[src/rtl/uart_pkg.sv]
// ---------------------------------------------------------------------------
// uart_pkg -- shared definitions for the oversampling UART receiver.
//   state_t      : receiver FSM states
//   TICK_*       : 16 ticks per bit, majority samples at ticks 7/8/9
//   PARITY_*     : parity_odd input encoding
//   maj3()       : 2-of-3 majority vote
// ---------------------------------------------------------------------------
package uart_pkg;

  typedef enum logic [2:0] {
    IDLE      = 3'd0,
    START     = 3'd1,
    DATA      = 3'd2,
    PARITY    = 3'd3,
    STOP      = 3'd4,
    WAIT_IDLE = 3'd5
  } state_t;

  localparam int unsigned TICKS_PER_BIT = 16;
  localparam int unsigned TICK_W        = 4;

  localparam logic [TICK_W-1:0] TICK_SAMPLE_A = 4'd7;
  localparam logic [TICK_W-1:0] TICK_SAMPLE_B = 4'd8;
  localparam logic [TICK_W-1:0] TICK_SAMPLE_C = 4'd9;
  localparam logic [TICK_W-1:0] TICK_LAST     = 4'd15;

  localparam logic PARITY_EVEN = 1'b0;
  localparam logic PARITY_ODD  = 1'b1;

  function automatic logic maj3(input logic a, input logic b, input logic c);
    return (a & b) | (a & c) | (b & c);
  endfunction

endpackage

[src/rtl/uart_baud_tick.sv]
// ---------------------------------------------------------------------------
// uart_baud_tick -- 1/16-bit tick generator.
//   clk     : clock
//   nrst    : synchronous active-low reset
//   en      : counter runs while high, held at 0 while low
//   restart : realign the counter to 0 (start-edge detection)
//   tick    : one-cycle pulse every CLK_DIV clk cycles
// ---------------------------------------------------------------------------
module uart_baud_tick #(
  parameter int unsigned CLK_DIV = 651
) (
  input  logic clk,
  input  logic nrst,
  input  logic en,
  input  logic restart,
  output logic tick
);

  localparam int unsigned CW = (CLK_DIV > 1) ? $clog2(CLK_DIV) : 1;
  localparam logic [CW-1:0] CNT_LAST = CW'(CLK_DIV - 1);

  logic [CW-1:0] cnt;

  always_ff @(posedge clk) begin
    if (!nrst || !en || restart) begin
      cnt <= '0;
    end else if (cnt == CNT_LAST) begin
      cnt <= '0;
    end else begin
      cnt <= cnt + 1'b1;
    end
  end

  assign tick = en && !restart && (cnt == CNT_LAST);

endmodule

[src/rtl/uart_rx_ovs.sv]
// ---------------------------------------------------------------------------
// uart_rx_ovs -- 16x oversampling UART receiver with 2-of-3 bit voting,
// one-word holding register and sticky overrun flag.
//   clk, nrst           : clock, synchronous active-low reset
//   en                  : receiver enable (low aborts any frame in progress)
//   rx                  : asynchronous serial line, idle high
//   parity_odd          : 0 even / 1 odd parity (parity builds only)
//   dout, valid, ready  : received word and valid/ready handshake
//   frame_err           : held frame had a low stop bit
//   parity_err          : held frame had a parity mismatch
//   overrun, clr_ovr    : sticky dropped-frame flag and its clear
// Build option: define UART_RX_OVS_PARITY_EN to receive a parity bit.
// ---------------------------------------------------------------------------
module uart_rx_ovs
  import uart_pkg::*;
#(
  parameter int unsigned CLK_DIV   = 651,
  parameter int unsigned DATA_BITS = 8,
  parameter int unsigned STOP_BITS = 1
) (
  input  logic                 clk,
  input  logic                 nrst,
  input  logic                 en,
  input  logic                 rx,
  input  logic                 parity_odd,
  output logic [DATA_BITS-1:0] dout,
  output logic                 valid,
  input  logic                 ready,
  output logic                 frame_err,
  output logic                 parity_err,
  output logic                 overrun,
  input  logic                 clr_ovr
);

  logic              rx_s1, rx_s2, rx_d;
  state_t            state;
  logic [TICK_W-1:0] tick_cnt;
  logic [2:0]        bit_cnt;
  logic              samp_a, samp_b;
  logic [DATA_BITS-1:0] shreg;
  logic              ferr_acc;
  logic              tick, restart, fall, maj, frame_done;

  always_ff @(posedge clk) begin
    if (!nrst) begin
      rx_s1 <= 1'b1;
      rx_s2 <= 1'b1;
      rx_d  <= 1'b1;
    end else begin
      rx_s1 <= rx;
      rx_s2 <= rx_s1;
      rx_d  <= rx_s2;
    end
  end

  always_comb begin
    fall       = rx_d & ~rx_s2;
    restart    = en && (state == IDLE) && fall;
    maj        = maj3(samp_a, samp_b, rx_s2);
    frame_done = tick && (state == STOP) && (tick_cnt == TICK_SAMPLE_C) &&
                 (bit_cnt == 3'(STOP_BITS - 1));
  end

  uart_baud_tick #(.CLK_DIV(CLK_DIV)) u_tick (
    .clk     (clk),
    .nrst    (nrst),
    .en      (en),
    .restart (restart),
    .tick    (tick)
  );

  always_ff @(posedge clk) begin
    if (!nrst) begin
      state    <= IDLE;
      tick_cnt <= '0;
      bit_cnt  <= '0;
      samp_a   <= 1'b1;
      samp_b   <= 1'b1;
      shreg    <= '0;
      ferr_acc <= 1'b0;
    end else if (!en) begin
      state    <= IDLE;
      tick_cnt <= '0;
      bit_cnt  <= '0;
    end else begin
      if (tick) begin
        tick_cnt <= tick_cnt + 1'b1;
        if (tick_cnt == TICK_SAMPLE_A) samp_a <= rx_s2;
        if (tick_cnt == TICK_SAMPLE_B) samp_b <= rx_s2;
      end
      case (state)
        IDLE: begin
          if (fall) begin
            state    <= START;
            tick_cnt <= '0;
            bit_cnt  <= '0;
            ferr_acc <= 1'b0;
          end
        end
        START: begin
          if (tick) begin
            if (tick_cnt == TICK_SAMPLE_C && maj) state <= IDLE;
            else if (tick_cnt == TICK_LAST)       state <= DATA;
          end
        end
        DATA: begin
          if (tick) begin
            if (tick_cnt == TICK_SAMPLE_C)
              shreg <= {maj, shreg[DATA_BITS-1:1]};
            if (tick_cnt == TICK_LAST) begin
              if (bit_cnt == 3'(DATA_BITS - 1)) begin
                bit_cnt <= '0;
`ifdef UART_RX_OVS_PARITY_EN
                state <= PARITY;
`else
                state <= STOP;
`endif
              end else begin
                bit_cnt <= bit_cnt + 1'b1;
              end
            end
          end
        end
`ifdef UART_RX_OVS_PARITY_EN
        PARITY: begin
          if (tick && tick_cnt == TICK_LAST) state <= STOP;
        end
`endif
        STOP: begin
          if (tick) begin
            if (tick_cnt == TICK_SAMPLE_C) begin
              if (!maj) ferr_acc <= 1'b1;
              // Last stop bit: leave at its mid-point; WAIT_IDLE reuses
              // tick_cnt as its count of consecutive high ticks.
              if (bit_cnt == 3'(STOP_BITS - 1)) begin
                state    <= (ferr_acc || !maj) ? WAIT_IDLE : IDLE;
                tick_cnt <= '0;
              end
            end else if (tick_cnt == TICK_LAST) begin
              bit_cnt <= bit_cnt + 1'b1;
            end
          end
        end
        WAIT_IDLE: begin
          if (tick) begin
            if (!rx_s2)                       tick_cnt <= '0;
            else if (tick_cnt == TICK_LAST)   state    <= IDLE;
          end
        end
        default: state <= IDLE;
      endcase
    end
  end

`ifdef UART_RX_OVS_PARITY_EN
  logic perr_acc, perr_q, par_exp;

  assign par_exp    = (^shreg) ^ (parity_odd == PARITY_ODD);
  assign parity_err = perr_q;

  always_ff @(posedge clk) begin
    if (!nrst || state == IDLE) begin
      perr_acc <= 1'b0;
    end else if (en && tick && state == PARITY && tick_cnt == TICK_SAMPLE_C) begin
      perr_acc <= maj ^ par_exp;
    end
  end

  always_ff @(posedge clk) begin
    if (!nrst) begin
      perr_q <= 1'b0;
    end else if (frame_done && !(valid && !ready)) begin
      perr_q <= perr_acc;
    end
  end
`else
  logic unused_parity_odd;
  assign unused_parity_odd = parity_odd;
  assign parity_err        = 1'b0;
`endif

  // A completing frame is dropped only when the held word is still
  // unaccepted; a same-cycle accept frees the slot for the new word.
  always_ff @(posedge clk) begin
    if (!nrst) begin
      dout      <= '0;
      valid     <= 1'b0;
      frame_err <= 1'b0;
      overrun   <= 1'b0;
    end else begin
      if (frame_done) begin
        if (!(valid && !ready)) begin
          dout      <= shreg;
          frame_err <= ferr_acc || !maj;
          valid     <= 1'b1;
        end
      end else if (valid && ready) begin
        valid <= 1'b0;
      end
      if (frame_done && valid && !ready) overrun <= 1'b1;
      else if (clr_ovr)                   overrun <= 1'b0;
    end
  end

endmodule

[config.mk]
export PLATFORM = asap7
export DESIGN_NAME = uart_rx_ovs
export DESIGN_NICKNAME = d
export VERILOG_FILES = /design/src/rtl/uart_pkg.sv /design/src/rtl/uart_baud_tick.sv /design/src/rtl/uart_rx_ovs.sv
export SDC_FILE = /design/constraint.sdc
export NUM_CORES = 1
export LEC_CHECK = 0
export BUFFER_PORTS_ARGS = -buffer_cell BUFx4_ASAP7_75t_R
export CORE_UTILIZATION = 51
export CORNER = BC
export DETAILED_ROUTE_END_ITERATION = 8
export HOLD_SLACK_MARGIN = 5.0
export MAX_ROUTING_LAYER = M5
export PLACE_DENSITY_LB_ADDON = 0.25
export SYNTH_ARGS = -nofsm -noshare
export SYNTH_HDL_FRONTEND = slang
export SYNTH_HIERARCHICAL = 1
export SYNTH_MINIMUM_KEEP_SIZE = 0
export SYNTH_SLANG_ARGS = --single-unit
[constraint.sdc]
# times in ps, capacitances in fF
create_clock -name clk -period 380 [get_ports clk]
set_clock_uncertainty 10 [all_clocks]
set_input_delay 76 -clock clk [delete_from_list [all_inputs] [get_ports clk]]
set_output_delay 76 -clock clk [all_outputs]
set_load 2 [all_outputs]
# Word-level counts from Yosys, hierarchy flattened
# Index checks and enable logic that the tools add are counted.
[word_totals]
ff_bits = 45
out_inout_bits = 12
[op_classes]
add_sub_neg = 3
n_eq_ne = 26
n_mux = 41
bitwise_logic = 8
n_reduce_logical = 36
[ops]
columns = ["cell", "n"]
rows = [
  ["3-bit two-way mux", 21],
  ["4-bit two-way mux", 7],
  ["2-bit inequality test, second input constant", 12],
  ["3-bit one-hot mux with 5 select lines", 1],
  ["4-bit equality test, second input constant", 3],
  ["1-bit logical AND", 12],
  ["4-bit one-hot mux with 3 select lines", 1],
  ["12-bit AND reduction", 1],
  ["10-bit by 1-bit adder with 10-bit output, second input constant", 1],
  ["10-bit equality test, second input constant", 1],
  ["3-bit equality test, second input constant", 3],
  ["1-bit two-way mux", 9],
  ["3-bit one-hot mux with 3 select lines", 1],
  ["7-bit AND reduction", 1],
  ["3-bit logical NOT", 2],
  ["2-bit by 1-bit inequality test with 1-bit output, second input constant", 3],
  ["2-bit AND reduction", 3],
  ["3-bit AND reduction", 2],
  ["6-bit AND reduction", 1],
  ["2-bit nonzero test", 3],
  ["1-bit logical NOT", 5],
  ["4-bit by 1-bit adder with 4-bit output, second input constant", 1],
  ["1-bit bitwise AND", 4],
  ["4-bit by 3-bit equality test with 1-bit output, second input constant", 1],
  ["11 further kinds", 15],
]

# Logic depth before layout (Yosys ltp)
# Gate-level depths: netlist of run 1.
[depth]
ltp_word = 12
depth_mapped = 14
depth_no_buf = 11

# By module
# The synthesis of run 1 kept the hierarchy.
[by_module_without_submodules]
columns = ["mod", "n_inst", "cells_each", "area_each_um2", "seq_area_each_um2"]
rows = [
  ["uart_rx_ovs", 1, 216, 26.769, 10.206],
  ["uart_baud_tick", 1, 54, 6.911, 2.916],
]

# Worst setup path after synthesis of run 1
# Ideal clock, no wire load.
[synth_path]
path_type = "input -> register"
start = "in en"
end = "reg state[0]"
arrival_ps = 281.2
path_slack_ps = 73.8
cell_stages = 11
path_buffers = 1
path_cell_list = "AND3x1 AND2x2 INVx1 AND3x1 BUFx6f AND4x1 AND4x2 OR4x2 AND4x2 AND4x1 OA21x2"
[synth_via]
elab_chain_len = 7
elab_cells_between_ends = 11
cone_classes = "eq/ne (4); reduce/logical (7)"
[synth_lines]
columns = ["item", "line_no", "rtl"]
rows = [
  ["start: declaration", "uart_rx_ovs.sv:23", "input logic en,"],
  ["1-bit logical AND * (2 in series)", "uart_rx_ovs.sv:58", "restart = en && (state == IDLE) && fall;"],
  ["net restart", "uart_rx_ovs.sv:42", "logic tick, restart, fall, maj, frame_done;"],
  ["1-bit logical NOT *", "uart_baud_tick.sv:34", "assign tick = en && !restart && (cnt == CNT_LAST);"],
  ["1-bit logical AND * (2 in series)", "uart_baud_tick.sv:34", ""],
  ["net tick", "uart_rx_ovs.sv:42", ""],
  ["2-bit inequality test (no source line)", "-", ""],
  ["12-bit AND reduction (no source line) *", "-", ""],
  ["end signal: assignment", "uart_rx_ovs.sv:136", "state <= (ferr_acc || !maj) ? WAIT_IDLE : IDLE;"],
  ["end: declaration", "uart_rx_ovs.sv:36", "state_t state;"],
]
# Mark *: on every way through the listed nets, which the timed path passes. The rest lies on a longest branch.
# A chain may end at the register's enable or synchronous reset.

# Final worst setup path of run 1
[layout_path]
start = "reg u_tick.cnt[7]"
end = "reg shreg[0]"
[layout_via]
elab_chain_len = 3
[layout_lines]
columns = ["item", "line_no", "rtl"]
rows = [
  ["start: declaration", "uart_baud_tick.sv:22", "logic [CW-1:0] cnt;"],
  ["start signal: assignment", "uart_baud_tick.sv:30", "cnt <= cnt + 1'b1;"],
  ["10-bit equality test", "uart_baud_tick.sv:34", ""],
  ["1-bit logical AND", "uart_baud_tick.sv:34", ""],
  ["net tick", "uart_rx_ovs.sv:42", ""],
  ["4-bit AND reduction (no source line)", "-", ""],
  ["end signal: assignment", "uart_rx_ovs.sv:109", "shreg <= {maj, shreg[DATA_BITS-1:1]};"],
  ["end: declaration", "uart_rx_ovs.sv:40", "logic [DATA_BITS-1:0] shreg;"],
]
# The timed path passes the listed nets, and every way through them passes these cells.

==> metrics.md, run 1 <==
| Metric | Value |
|---|---|
| Final worst path period share | 80.3% |
| CTS Root Cell | BUFx2 |
| Final Hold Violating Endpoints | 0 |
| Filler Cell Count | 330 |
| Share of post-route cells with drive strength above 1 | ~32% |
| Initial Utilization | a little over half |
| Post-route setup TNS | 0 ps |
| Clock buffer depth | 2 |
| Mapped Nets | approximately 280 |
| Total Routed Length | ~470 um |
| # Post-CTS Setup Buffers | 0 |
| Global-route wire length before repair | around 800 um |
| Fraction of registers with async set/reset | 0% |
| Post-synthesis register bit count | 45 |
| Area grow syn2layout | 7.92% |
| I/O pin count | 19 |
| Register area share after synthesis | between 30% and 40% |
| R2R Setup Slk | roughly 75 ps |
| DP Wirelength | between 300 and 400 um |
| Synth cell types | 35 |
| Crit. Startpoint | u_tick/cnt[7] |
| Pin count of the biggest net entering global routing | 28 |
| Post-CTS Resized | 0 |
| Worst r2r path cells | 9 |
| Synthesized cell area | 33.7 sq um |
| Core area | between 60 and 70 sq um |
| Status | finished clean |
| Max Freq | 3280 MHz |
| DRC Markers | 0 |
| DR iter-0 viols | 71 |
| Avg Vias per Cell | 6.23 |
| Max VDD drop | roughly 2.6 mV |
| Via count | 2100 |
| Placed inst area | about 35 sq um |
| Req. time, crit path | between 400 and 500 ps |
| Synth Area per Inst | between 0.1 and 0.15 sq um |
| GR Util All Layers | under 10% |
| Die ar. | between 100 and 150 sq um |
| Per-cell routed wire length | about 1.4 um |
| Gr ovfl total | 0 |
| Cells after synthesis | 270 |
| Worst-Margin Slew | 98.9 ps |
| PD cells | about 9400 nW/um^2 |
| Clock Pin Slew Worst Setup and Hold Paths | between 30 and 40 ps |
| Final Util | between 50% and 60% |
| Max Transition Viols Final | 0 |
| Die Wd | between 10 and 15 um |
| Crit path launch type | flip-flop |
| Final RePlAce weighted congestion | around 0.54 |
| Tightest slew margin relative to the limit | around 69% |
| Syn. warnings | 33 |
| Top_reg_cell synth | DFFHQNx1 |
| Die height | just over 10 um |
| Hold Path Class | flip-flop to flip-flop |
| Crit end category | flip-flop |
| CTS tree | done |
| Worst flop-to-flop path endpoint | shreg[0] |
| 1st-pass router iterations | 2 |
| PortBufs | 16 |
| Crit path arrival time | between 300 and 400 ps |
| Nets | between 200 and 300 |
| Leak | about 24 nW |
| Unrepaired setup endpoints after global routing | false |
| ANT nets after route | 0 |
| Setup-failing EPs final | 0 |
| Hold Buf Count CTS | 0 |
| Crit path capture | shreg[0] |
| Vias in the first global route | ~1900 |
| Crit path time final | 305 ps |
| Row cnt | 29 |
| CTS buffer count | 5 |
| Max-Cap Viols | 0 |
| Clock Latency Late Sink | just over 40 ps |
| H-tree depth | 2 |
| Crit-path max FO | 16 |
| Inserted Diodes | 0 |
| Reg-to-reg critical path startpoint | u_tick/cnt[7] |
| WS Path Type | flip-flop to flip-flop |
| Clock sink count | between 40 and 50 |
| Post-route cell area | between 30 and 40 sq um |
==> how the worst min path moves through the flow <==
stage                     cells after the start  endpoint   from  slack [ps]
final                                         1     rx_s2  rx_s1          22
after global routing                          1     rx_s2  rx_s1          23
after CTS                                     1     rx_s2  rx_s1          22
after detailed placement                      1     rx_s2  rx_s1          21
after global placement                        1     rx_s2  rx_s1          21
after floorplan                               1     rx_s2  rx_s1          20
==> kinds of logic (layout without fill, tap and decap cells) <==
kind of cell    after synthesis  count (layout)  share of synthesized area [%]
simple gates                106             106                           29.5
buf+inv                      61              70                           11.8
compound gates               50              50                           16.3
flops                        45              45                           39.0
xor+xnor                      6               6                           2.94
fa+ha+maj                     1               1                          0.390
other cells                   1               1                          0.130
==> critical path, cell delays in order, from the launching register on <==
cell	delay, ps
DFFHQNx1	50
INVx1	17
AND4x2	27
AND4x1	22
AND3x1	25
BUFx3	21
NAND2x1	9
OR5x1	70
NAND2x1	18
OA211x2	22
==> synth_stat cells (2+ instances only) <==
| cell type | n | share of area [%] |
|---|---|---|
| AND2x2 | 11 | 2.9 |
| AND3x1 | 21 | 5.5 |
| AND4x1 | 7 | 2.1 |
| AND4x2 | 3 | 1.0 |
| AO21x1 | 6 | 1.6 |
| AOI21x1 | 4 | 1.4 |
| BUFx2 | 4 | 0.87 |
| BUFx3 | 3 | 0.78 |
| BUFx4f | 3 | 1.0 |
| BUFx6f | 8 | 3.5 |
| DFFHQNx1 | 45 | 39 |
| INVx1 | 42 | 5.5 |
| NAND2x1 | 34 | 8.8 |
| NOR2x1 | 7 | 1.8 |
| OA211x2 | 18 | 6.2 |
| OA21x2 | 14 | 4.2 |
| OAI21x1 | 6 | 2.1 |
| OR2x2 | 5 | 1.3 |
| OR3x1 | 3 | 0.78 |
| OR3x2 | 2 | 0.61 |
| OR4x1 | 5 | 1.5 |
| OR5x1 | 3 | 1.0 |
| XNOR2x1 | 2 | 1.0 |
| XNOR2x2 | 2 | 0.95 |
| XOR2x2 | 2 | 0.95 |
==> state kept, by name (all words and copies together) (netlist names) <==
name        cells
u_tick/cnt     10
dout            8
shreg           8
tick_cnt        4
bit_cnt         3
state           3
ferr_acc        1
frame_err       1
overrun         1
rx_d            1
rx_s1           1
rx_s2           1
samp_a          1
samp_b          1
valid           1
==> power by group <==
group	internal, mW	switching [mW]
sequential	0.179	0.00193
clock	0.0738	0.0644
combinational	0.0102	0.0115
==> cells in the final DEF, fill, tap and decap left out <==
master / instances
AOI22x1: 1
OR4x1: 5
BUFx3: 3
INVx6: 1
OA211x2: 18
BUFx2: 5
NAND2x1: 34
AND2x2: 11
OAI21x1: 6
AND4x2: 3
NOR2x1: 7
AND3x4: 1
AO21x1: 6
OR3x1: 3
OR2x2: 5
OR3x2: 2
DFFHQNx1: 45
AND3x1: 21
OR4x2: 1
XNOR2x1: 2
BUFx24: 1
XOR2x2: 2
MAJx2: 1
BUFx4: 16
OR5x1: 3
AOI21x1: 4
AO32x1: 1
INVx1: 42
OA21x2: 14
AND5x1: 1
BUFx12: 1
INVx3: 1
AND4x1: 7
TIELOx1: 1
AND2x4: 1
OR5x2: 1
XNOR2x2: 2
==> final cells by class <==
cell class	instances	area [sq um]	area share, %
multi-input combinational	163	16.5	45.5
sequential	45	13.1	36.1
inverter	43	1.91	5.25
timing repair buffer	19	1.90	5.21
tap	58	1.69	4.65
clock buffer	7	1.04	2.85
clock inverter	1	0.117	0.321
tie	1	0.0437	0.120
==> routing by layer <==
| layer | routed length, um | global-route usage [%] | up-vias |
|---|---|---|---|
| M1 | - | - | 907 |
| M3 | 224 | 11.4 | 69 |
| M2 | 206 | 13.9 | 1111 |
| M7 | 0 | - | - |
| M4 | 28 | 1.82 | 13 |
| M6 | 0 | - | 0 |
| M5 | 12 | 2.28 | 0 |
==> metrics by stage <==
step	setup slack, ps	hold slack [ps]	instances	total power, mW
after global placement	49.0	20.7	329	0.210
final	74.9	22.0	337	0.341
after floorplan	73.8	20.4	270	0.207
after CTS	77.8	22.4	337	0.343
after global routing	67.9	23.1	337	0.349
after detailed placement	49.4	20.9	329	0.210
No activity file was read; power rests on OpenSTA's default activity.
==> run 2, diff against run 1 <==
--- a/config.mk
+++ b/config.mk
@@ -5,6 +5,7 @@
 export SDC_FILE = /design/constraint.sdc
 export NUM_CORES = 1
 export LEC_CHECK = 0
+export ABC_AREA = 1
 export BUFFER_PORTS_ARGS = -buffer_cell BUFx4_ASAP7_75t_R
 export CORE_UTILIZATION = 51
 export CORNER = BC
==> constraint.sdc (replaced) <==
# times in ps, capacitances in fF
create_clock -name clk -period 270 [get_ports clk]
set_clock_uncertainty 10 [all_clocks]
set_input_delay 54 -clock clk [delete_from_list [all_inputs] [get_ports clk]]
set_output_delay 54 -clock clk [all_outputs]
set_load 2 [all_outputs]
==> metrics.md, run 2 <==
| Metric | Value |
|---|---|
| Crit. Startpoint | state[1] (was u_tick/cnt[7]) |
| Status | finished clean (unchanged) |
| Max Freq | 3870 MHz (was 3280 MHz) |
| Total Routed Length | 523 um (was 471 um) |
| Post-route cell area | 43.9 sq um (was 36.3 sq um) |
| Clock sink count | 45 (unchanged) |
| Synthesized cell area | 38.3 sq um (was 33.7 sq um) |
| Area grow syn2layout | 14.8% (was 7.92%) |
| Inserted Diodes | 0 (unchanged) |
| Crit-path max FO | 6 (was 16) |
| Die Wd | 10.7 um (was 10.1 um) |
| Avg Vias per Cell | 5.75 (was 6.23) |
| Most numerous cell in the Yosys netlist | INVx1 (was DFFHQNx1) |
| Final Hold Violating Endpoints | 0 (unchanged) |
| Core area | 71.9 sq um (was 63.4 sq um) |
| CTS Root Cell | BUFx2 (unchanged) |
| Worst-Margin Slew | 99.0 ps (was 98.9 ps) |
| Synth Area per Inst | 0.127 sq um (was 0.125 sq um) |
| ANT nets after route | 0 (unchanged) |
| Syn. warnings | 33 (unchanged) |
| Filler Cell Count | 404 (was 330) |
| Synth area leaders | DFFHQNx1 (34%), NOR2x1 (7.3%), NAND2x1 (7.1%), AOI21x1 (6.1%), INVx1 (5.9%) (was DFFHQNx1 (39%), NAND2x1 (8.8%), OA211x2 (6.2%), AND3x1 (5.5%), INVx1 (5.5%)) |
| Hold Path Class | input port to flip-flop (was flip-flop to flip-flop) |
| Top_reg_cell synth | DFFHQNx1 (unchanged) |
| Register area share after synthesis | 34.3% (was 39.0%) |
| Pin count of the biggest net entering global routing | 17 (was 28) |
| Worst r2r path cells | 13 (was 9) |
| Gr ovfl total | 0 (unchanged) |
| Final RePlAce weighted congestion | 0.611 (was 0.544) |
| WS Path Type | flip-flop to flip-flop (unchanged) |
| Placed inst area | 42.5 sq um (was 35.2 sq um) |
| GR Util All Layers | 8.34% (was 7.82%) |
| Per-cell routed wire length | 1.31 um (was 1.40 um) |
| Regs by FF count | u_tick/cnt (10), dout (8), shreg (8) (unchanged) |
| Mapped Nets | 309 (was 277) |
| Clock Pin Slew Worst Setup and Hold Paths | 36 ps (was 32 ps) |
| Initial Utilization | 53.2% (was 53.1%) |
| Row cnt | 31 (was 29) |
| Clock buffer depth | 2 (unchanged) |
| 1st-pass router iterations | 3 (was 2) |
| PD cells | 10600 nW/um^2 (was 9380 nW/um^2) |
| PortBufs | 16 (unchanged) |
| Vias in the first global route | 2229 (was 1907) |
| Synth top area share | 34.3% (was 39.0%) |
| Fraction of registers with async set/reset | 0% (unchanged) |
| Share of post-route cells with drive strength above 1 | 32.6% (was 32.3%) |
| Die height | 10.7 um (was 10.1 um) |
| I/O pin count | 19 (unchanged) |
| Most frequent cells in the layout | INVx1 (51), DFFHQNx1 (45), NOR2x1 (32), NAND2x1 (31), AOI21x1 (20) (was DFFHQNx1 (45), INVx1 (42), NAND2x1 (34), AND3x1 (21), OA211x2 (18)) |
| Max Transition Viols Final | 0 (unchanged) |
| Max VDD drop | 3.82 mV (was 2.57 mV) |
| Nets | 343 (was 285) |
| Crit end category | flip-flop (unchanged) |
| Most frequent cells after synthesis | INVx1 (52), DFFHQNx1 (45), NOR2x1 (32) (was DFFHQNx1 (45), INVx1 (42), NAND2x1 (34)) |
| Crit path time final | 258 ps (was 305 ps) |
| Reg-to-reg critical path startpoint | state[1] (was u_tick/cnt[7]) |
| H-tree depth | 2 (unchanged) |
| Cells after synthesis | 302 (was 270) |
| CP Buf/Inv Count | 3 (was 2) |
| DR iter-0 viols | 33 (was 71) |
| Die ar. | 114 sq um (was 103 sq um) |
| Via count | 2294 (was 2100) |
| Largest register FFs | 10 (unchanged) |
| Hold Buf Count CTS | 0 (unchanged) |
| Reg with most FFs | u_tick/cnt (unchanged) |
| Crit path launch type | flip-flop (unchanged) |
| Hold Crit Depth | 2 (was 1) |
| Tot Pwr | 0.464 mW (was 0.341 mW) |
| Commonest non-fill, non-tap cell in the layout | INVx1 (was DFFHQNx1) |
| Area leader, netlist | DFFHQNx1 (unchanged) |
| Synth cell types | 32 (was 35) |
| Req. time, crit path | 291 ps (was 402 ps) |
| Slowest cell on the critical path | DFFHQNx1 (was OR5x1) |
| Critical Path Stages | 13 (was 9) |
| CP max stage delay | 50 ps (was 70 ps) |
| DRC Markers | 0 (unchanged) |
| Hold Startpoint | nrst (was rx_s1) |
| CTS tree | done (unchanged) |
| Setup-failing EPs final | 0 (unchanged) |
| CTS buffer count | 5 (unchanged) |
| Crit path arrival time | 279 ps (was 327 ps) |
| Post-synthesis register bit count | 45 (unchanged) |
| Clock Latency Late Sink | 43 ps (was 42 ps) |
| Cell-by-cell listing of the critical path | NAND3x2, INVx1, AND3x1, INVx1, NAND2x1, NOR3x2, NOR3x1, INVx1, NAND2x1, AO21x2, NOR2x1, NAND2x1, AOI21x1 (was INVx1, AND4x2, AND4x1, AND3x1, BUFx3, NAND2x1, OR5x1, NAND2x1, OA211x2) |
| Final worst path period share | 95.6% (was 80.3%) |
| Leak | 29.5 nW (was 23.9 nW) |
| Global-route wire length before repair | 945 um (was 800 um) |
| Max-Cap Viols | 0 (unchanged) |
| Final Util | 61.1% (was 57.3%) |
| Worst path top cell family by delay | simple AND/OR/NAND/NOR gates (unchanged) |
| DP Wirelength | 422 um (was 338 um) |
| Tightest slew margin relative to the limit | 69.1% (about the same) |
[run 2: path summary, 6_finish.rpt]
kind | endpoint | slack [ps]
worst max-delay path | bit_cnt[1] | 12
worst min register to register | rx_s2 | 23
worst min-delay path | rx_s2 | 17
worst max register to register | bit_cnt[1] | 12
[run 2: layout make-up]
class | count | area [sq um] | area share, %
tie cells | 1 | 0.0437 | 0.0996
inverters | 56 | 2.55 | 5.81
repair buffers | 38 | 3.73 | 8.50
clock buffers | 6 | 0.802 | 1.83
clock inverters | 2 | 0.423 | 0.963
flip-flops and latches | 45 | 13.1 | 29.9
well taps | 62 | 1.81 | 4.12
multi-input cells | 189 | 21.4 | 48.8
[run 2: kinds of logic (layout without fill, tap and decap cells)]
family,count (synthesis),after routing,share of synthesized area [%]
XOR/XNOR,7,7,2.97
adder cells (fa/ha/maj),1,1,0.343
flip-flops,45,45,34.3
AO/OA/AOI/OAI,65,65,18.9
buffers and inverters,67,102,10.3
other,1,1,0.114
AND/OR/NAND/NOR,116,116,33.1
[run 2: per-stage QoR]
stage / hold WS, ps / setup TNS, ps / instances / setup WS (ps)
2_1_floorplan: 20.4 / 0 / 302 / 2.16
3_3_place_gp: 20.6 / 0 / 390 / 4.31
3_5_place_dp: 21.2 / 0 / 390 / 3.09
4_1_cts: 15.3 / 0 / 398 / 0.341
5_1_grt: 14.1 / -0.517 / 399 / -0.517
6_report: 16.6 / 0 / 399 / 11.8
[run 2: layer usage]
metal | routed length [um] | up-vias | global-route usage, %
M1 | - | 1005 | -
M2 | 230 | 1228 | 14.8
M3 | 254 | 45 | 12.3
M4 | 21 | 16 | 1.95
M5 | 16 | 0 | 2.21
M6 | 0 | 0 | -
M7 | 0 | - | -
[run 2: what timing repair did]
action	CTS	global route
setup endpoints to repair	0	15
resized for setup	0	2
setup buffers	0	1
[run 2: where the power goes]
part / switching [mW] / internal, mW / leakage [nW]
registers: 0.000983 / 0.251 / 7.24
clock network: 0.0952 / 0.0824 / 0.850
logic: 0.0211 / 0.0135 / 21.4
==> run 3, diff against run 2 <==
--- a/config.mk
+++ b/config.mk
@@ -5,7 +5,6 @@
 export SDC_FILE = /design/constraint.sdc
 export NUM_CORES = 1
 export LEC_CHECK = 0
-export ABC_AREA = 1
 export BUFFER_PORTS_ARGS = -buffer_cell BUFx4_ASAP7_75t_R
 export CORE_UTILIZATION = 51
 export CORNER = BC
@@ -15,6 +14,4 @@
 export PLACE_DENSITY_LB_ADDON = 0.25
 export SYNTH_ARGS = -nofsm -noshare
 export SYNTH_HDL_FRONTEND = slang
-export SYNTH_HIERARCHICAL = 1
-export SYNTH_MINIMUM_KEEP_SIZE = 0
 export SYNTH_SLANG_ARGS = --single-unit
==> metrics.md, run 3 <==
| Metric | Value |
|---|---|
| Vias in the first global route | 1922 (was 2229) |
| I/O pin count | 19 (unchanged) |
| Post-synthesis register bit count | 45 (unchanged) |
| Reg with most FFs | u_tick.cnt (was u_tick/cnt) |
| Global-route wire length before repair | 827 um (was 945 um) |
| Leak | 24.3 nW (was 29.5 nW) |
| Tightest slew margin relative to the limit | 84.1% (was 69.1%) |
| Hold Path Class | input port to flip-flop (unchanged) |
| Via count | 2166 (was 2294) |
| Top_reg_cell synth | DFFHQNx1 (unchanged) |
| Max Freq | 4130 MHz (was 3870 MHz) |
| Synth cell types | 36 (was 32) |
| Final Util | 58.2% (was 61.1%) |
| Syn. warnings | 1 (was 33) |
| DRC Markers | 0 (unchanged) |
| CP max stage delay | 50 ps (about the same) |
| Crit path launch type | flip-flop (unchanged) |
| Final RePlAce weighted congestion | 0.552 (was 0.611) |
| Inserted Diodes | 0 (unchanged) |
| Final WS setup | 27.8 ps (was 11.8 ps) |
| Share of post-route cells with drive strength above 1 | 34.1% (was 32.6%) |
| Avg Vias per Cell | 6.49 (was 5.75) |
| CTS Root Cell | BUFx2 (unchanged) |
| Cells after synthesis | 258 (was 302) |
| PD cells | 11300 nW/um^2 (was 10600 nW/um^2) |
| Hold slack | 12.4 ps (was 16.6 ps) |
| Largest register FFs | 10 (unchanged) |
| Gr ovfl total | 0 (unchanged) |
| DR iter-0 viols | 40 (was 33) |
| Regs by FF count | u_tick.cnt (10), dout (8), shreg (8) (was u_tick/cnt (10), dout (8), shreg (8)) |
| Synth Area per Inst | 0.128 sq um (was 0.127 sq um) |
| Clock Pin Slew Worst Setup and Hold Paths | 35 ps (was 36 ps) |
| 1st-pass router iterations | 3 (unchanged) |
| Total Routed Length | 490 um (was 523 um) |
| Slowest cell on the critical path | DFFHQNx1 (unchanged) |
| Die Wd | 10.0 um (was 10.7 um) |
| Die ar. | 101 sq um (was 114 sq um) |
| H-tree depth | 2 (unchanged) |
| Crit path arrival time | 266 ps (was 279 ps) |
| Crit end category | flip-flop (unchanged) |
| Req. time, crit path | 294 ps (was 291 ps) |
| ANT nets after route | 0 (unchanged) |
| Most frequent cells after synthesis | DFFHQNx1 (45), INVx1 (38), NAND2x1 (28) (was INVx1 (52), DFFHQNx1 (45), NOR2x1 (32)) |
| Post-CTS Resized | 0 (unchanged) |
| Synth top area share | 39.8% (was 34.3%) |
| Most numerous cell in the Yosys netlist | DFFHQNx1 (was INVx1) |
| Core area | 62.6 sq um (was 71.9 sq um) |
| Pin count of the biggest net entering global routing | 27 (was 17) |
| Filler Cell Count | 326 (was 404) |
| DP Wirelength | 347 um (was 422 um) |
| Nets | 282 (was 343) |
| Initial Utilization | 52.7% (was 53.2%) |
| Clock buffer depth | 2 (unchanged) |
| Post-route setup TNS | 0 ps (unchanged) |
| Clock Latency Late Sink | 43 ps (about the same) |
| Crit-path max FO | 10 (was 6) |
| Cell mode on critical path | AND2x2 |
| Per-cell routed wire length | 1.47 um (was 1.31 um) |
| Status | finished clean (unchanged) |
| Crit path time final | 242 ps (was 258 ps) |
| Max VDD drop | 2.62 mV (was 3.82 mV) |
| Clock sink count | 45 (unchanged) |
| Fraction of registers with async set/reset | 0% (unchanged) |
| WS Path Type | flip-flop to flip-flop (unchanged) |
| Die height | 10.0 um (was 10.7 um) |
| GR Util All Layers | 8.18% (was 8.34%) |
| Max Transition Viols Final | 0 (unchanged) |
| Area grow syn2layout | 10.3% (was 14.8%) |
| CTS buffer count | 5 (unchanged) |
| Max-Cap Viols | 0 (unchanged) |
| Register area share after synthesis | 39.8% (was 34.3%) |
| Hold Buf Count CTS | 0 (unchanged) |
| Commonest non-fill, non-tap cell in the layout | DFFHQNx1 (was INVx1) |
| CTS tree | done (unchanged) |
| Worst-Margin Slew | 51.0 ps (was 99.0 ps) |
| Final Hold Violating Endpoints | 0 (unchanged) |
| Synthesized cell area | 33.0 sq um (was 38.3 sq um) |
| Area leader, netlist | DFFHQNx1 (unchanged) |
| Setup-failing EPs final | 0 (unchanged) |
| Final worst path period share | 89.7% (was 95.6%) |
| Synth area leaders | DFFHQNx1 (40%), OA211x2 (7.8%), NAND2x1 (7.4%), INVx1 (5.0%), AND2x2 (4.0%) (was DFFHQNx1 (34%), NOR2x1 (7.3%), NAND2x1 (7.1%), AOI21x1 (6.1%), INVx1 (5.9%)) |
| PortBufs | 16 (unchanged) |
| Pre-CTS setup slack | 24.3 ps (was 3.09 ps) |
| Mapped Nets | 265 (was 309) |
| Row cnt | 29 (was 31) |
| Unrepaired setup endpoints after global routing | false |
| Most frequent cells in the layout | DFFHQNx1 (45), INVx1 (38), NAND2x1 (28), OA211x2 (22), BUFx4 (16) (was INVx1 (51), DFFHQNx1 (45), NOR2x1 (32), NAND2x1 (31), AOI21x1 (20)) |
| # Post-CTS Setup Buffers | 0 (unchanged) |
| Cell-by-cell listing of the critical path | AND2x2, AND5x2, AND4x2, AND4x1, XNOR2x1, AND2x2 (was NAND3x2, INVx1, AND3x1, INVx1, NAND2x1, NOR3x2, NOR3x1, INVx1, NAND2x1, AO21x2, NOR2x1, NAND2x1, AOI21x1) |
run 3: metrics by stage:
step                power [mW]  area, sq um  cells
floorplan                0.282         33.0    258
global placement         0.286         35.7    326
detailed placement       0.286         35.7    326
CTS                      0.411         36.4    334
global route             0.419         36.4    334
finish                   0.410         36.4    334
run 3: report_power, final:
group | total [mW] | switching, mW | leakage, nW | internal, mW
logic | 0.0238 | 0.0135 | 16.6 | 0.0104
registers | 0.253 | 0.00140 | 7.24 | 0.251
clock network | 0.133 | 0.0918 | 0.484 | 0.0415
run 3: cell type report:
type / instances / area, sq um / share of cell area [%]
clock inverter: 2 / 0.219 / 0.600
tie: 1 / 0.0437 / 0.120
inverter: 39 / 1.72 / 4.72
multi-input combinational: 161 / 16.9 / 46.5
timing repair buffer: 22 / 2.22 / 6.08
clock buffer: 6 / 0.481 / 1.32
tap: 58 / 1.69 / 4.64
sequential: 45 / 13.1 / 36.0
run 3: final timing paths:
kind / depth (start not counted) / to / from / slack [ps]
worst min-delay path: 3 / rx_s1 / rx / 12
worst max-delay path: 6 / tick_cnt[3] / u_tick.cnt[4] / 28
worst min register to register: 1 / rx_s2 / rx_s1 / 22
worst max register to register: 6 / tick_cnt[3] / u_tick.cnt[4] / 28
run 3: worst max-delay path, delay by kind of cell (launching register included):
kind | cells | cell delay, ps
and+or+nand+nor | 5 | 152
DFF | 1 | 50
xor gates and xnor gates | 1 | 18
run 3: metal layers:
metal	share of wire [%]	vias up	wire length, um	GRT usage [%]
M1	-	910	-	-
M2	43	1185	213	14.5
M3	49	54	238	12.0
M4	5.1	17	25	2.16
M5	2.2	0	11	2.04
M6	0	0	0	-
M7	0	-	0	-
run 3: logic make-up after synthesis:
logic type      count (synthesis)  synth area share (%)
flops                          45                  39.8
simple gates                   96                  28.4
buf+inv                        51                  8.83
xor+xnor                        6                  2.96
compound gates                 58                  19.5
other cells                     1                 0.133
fa+ha+maj                       1                 0.398
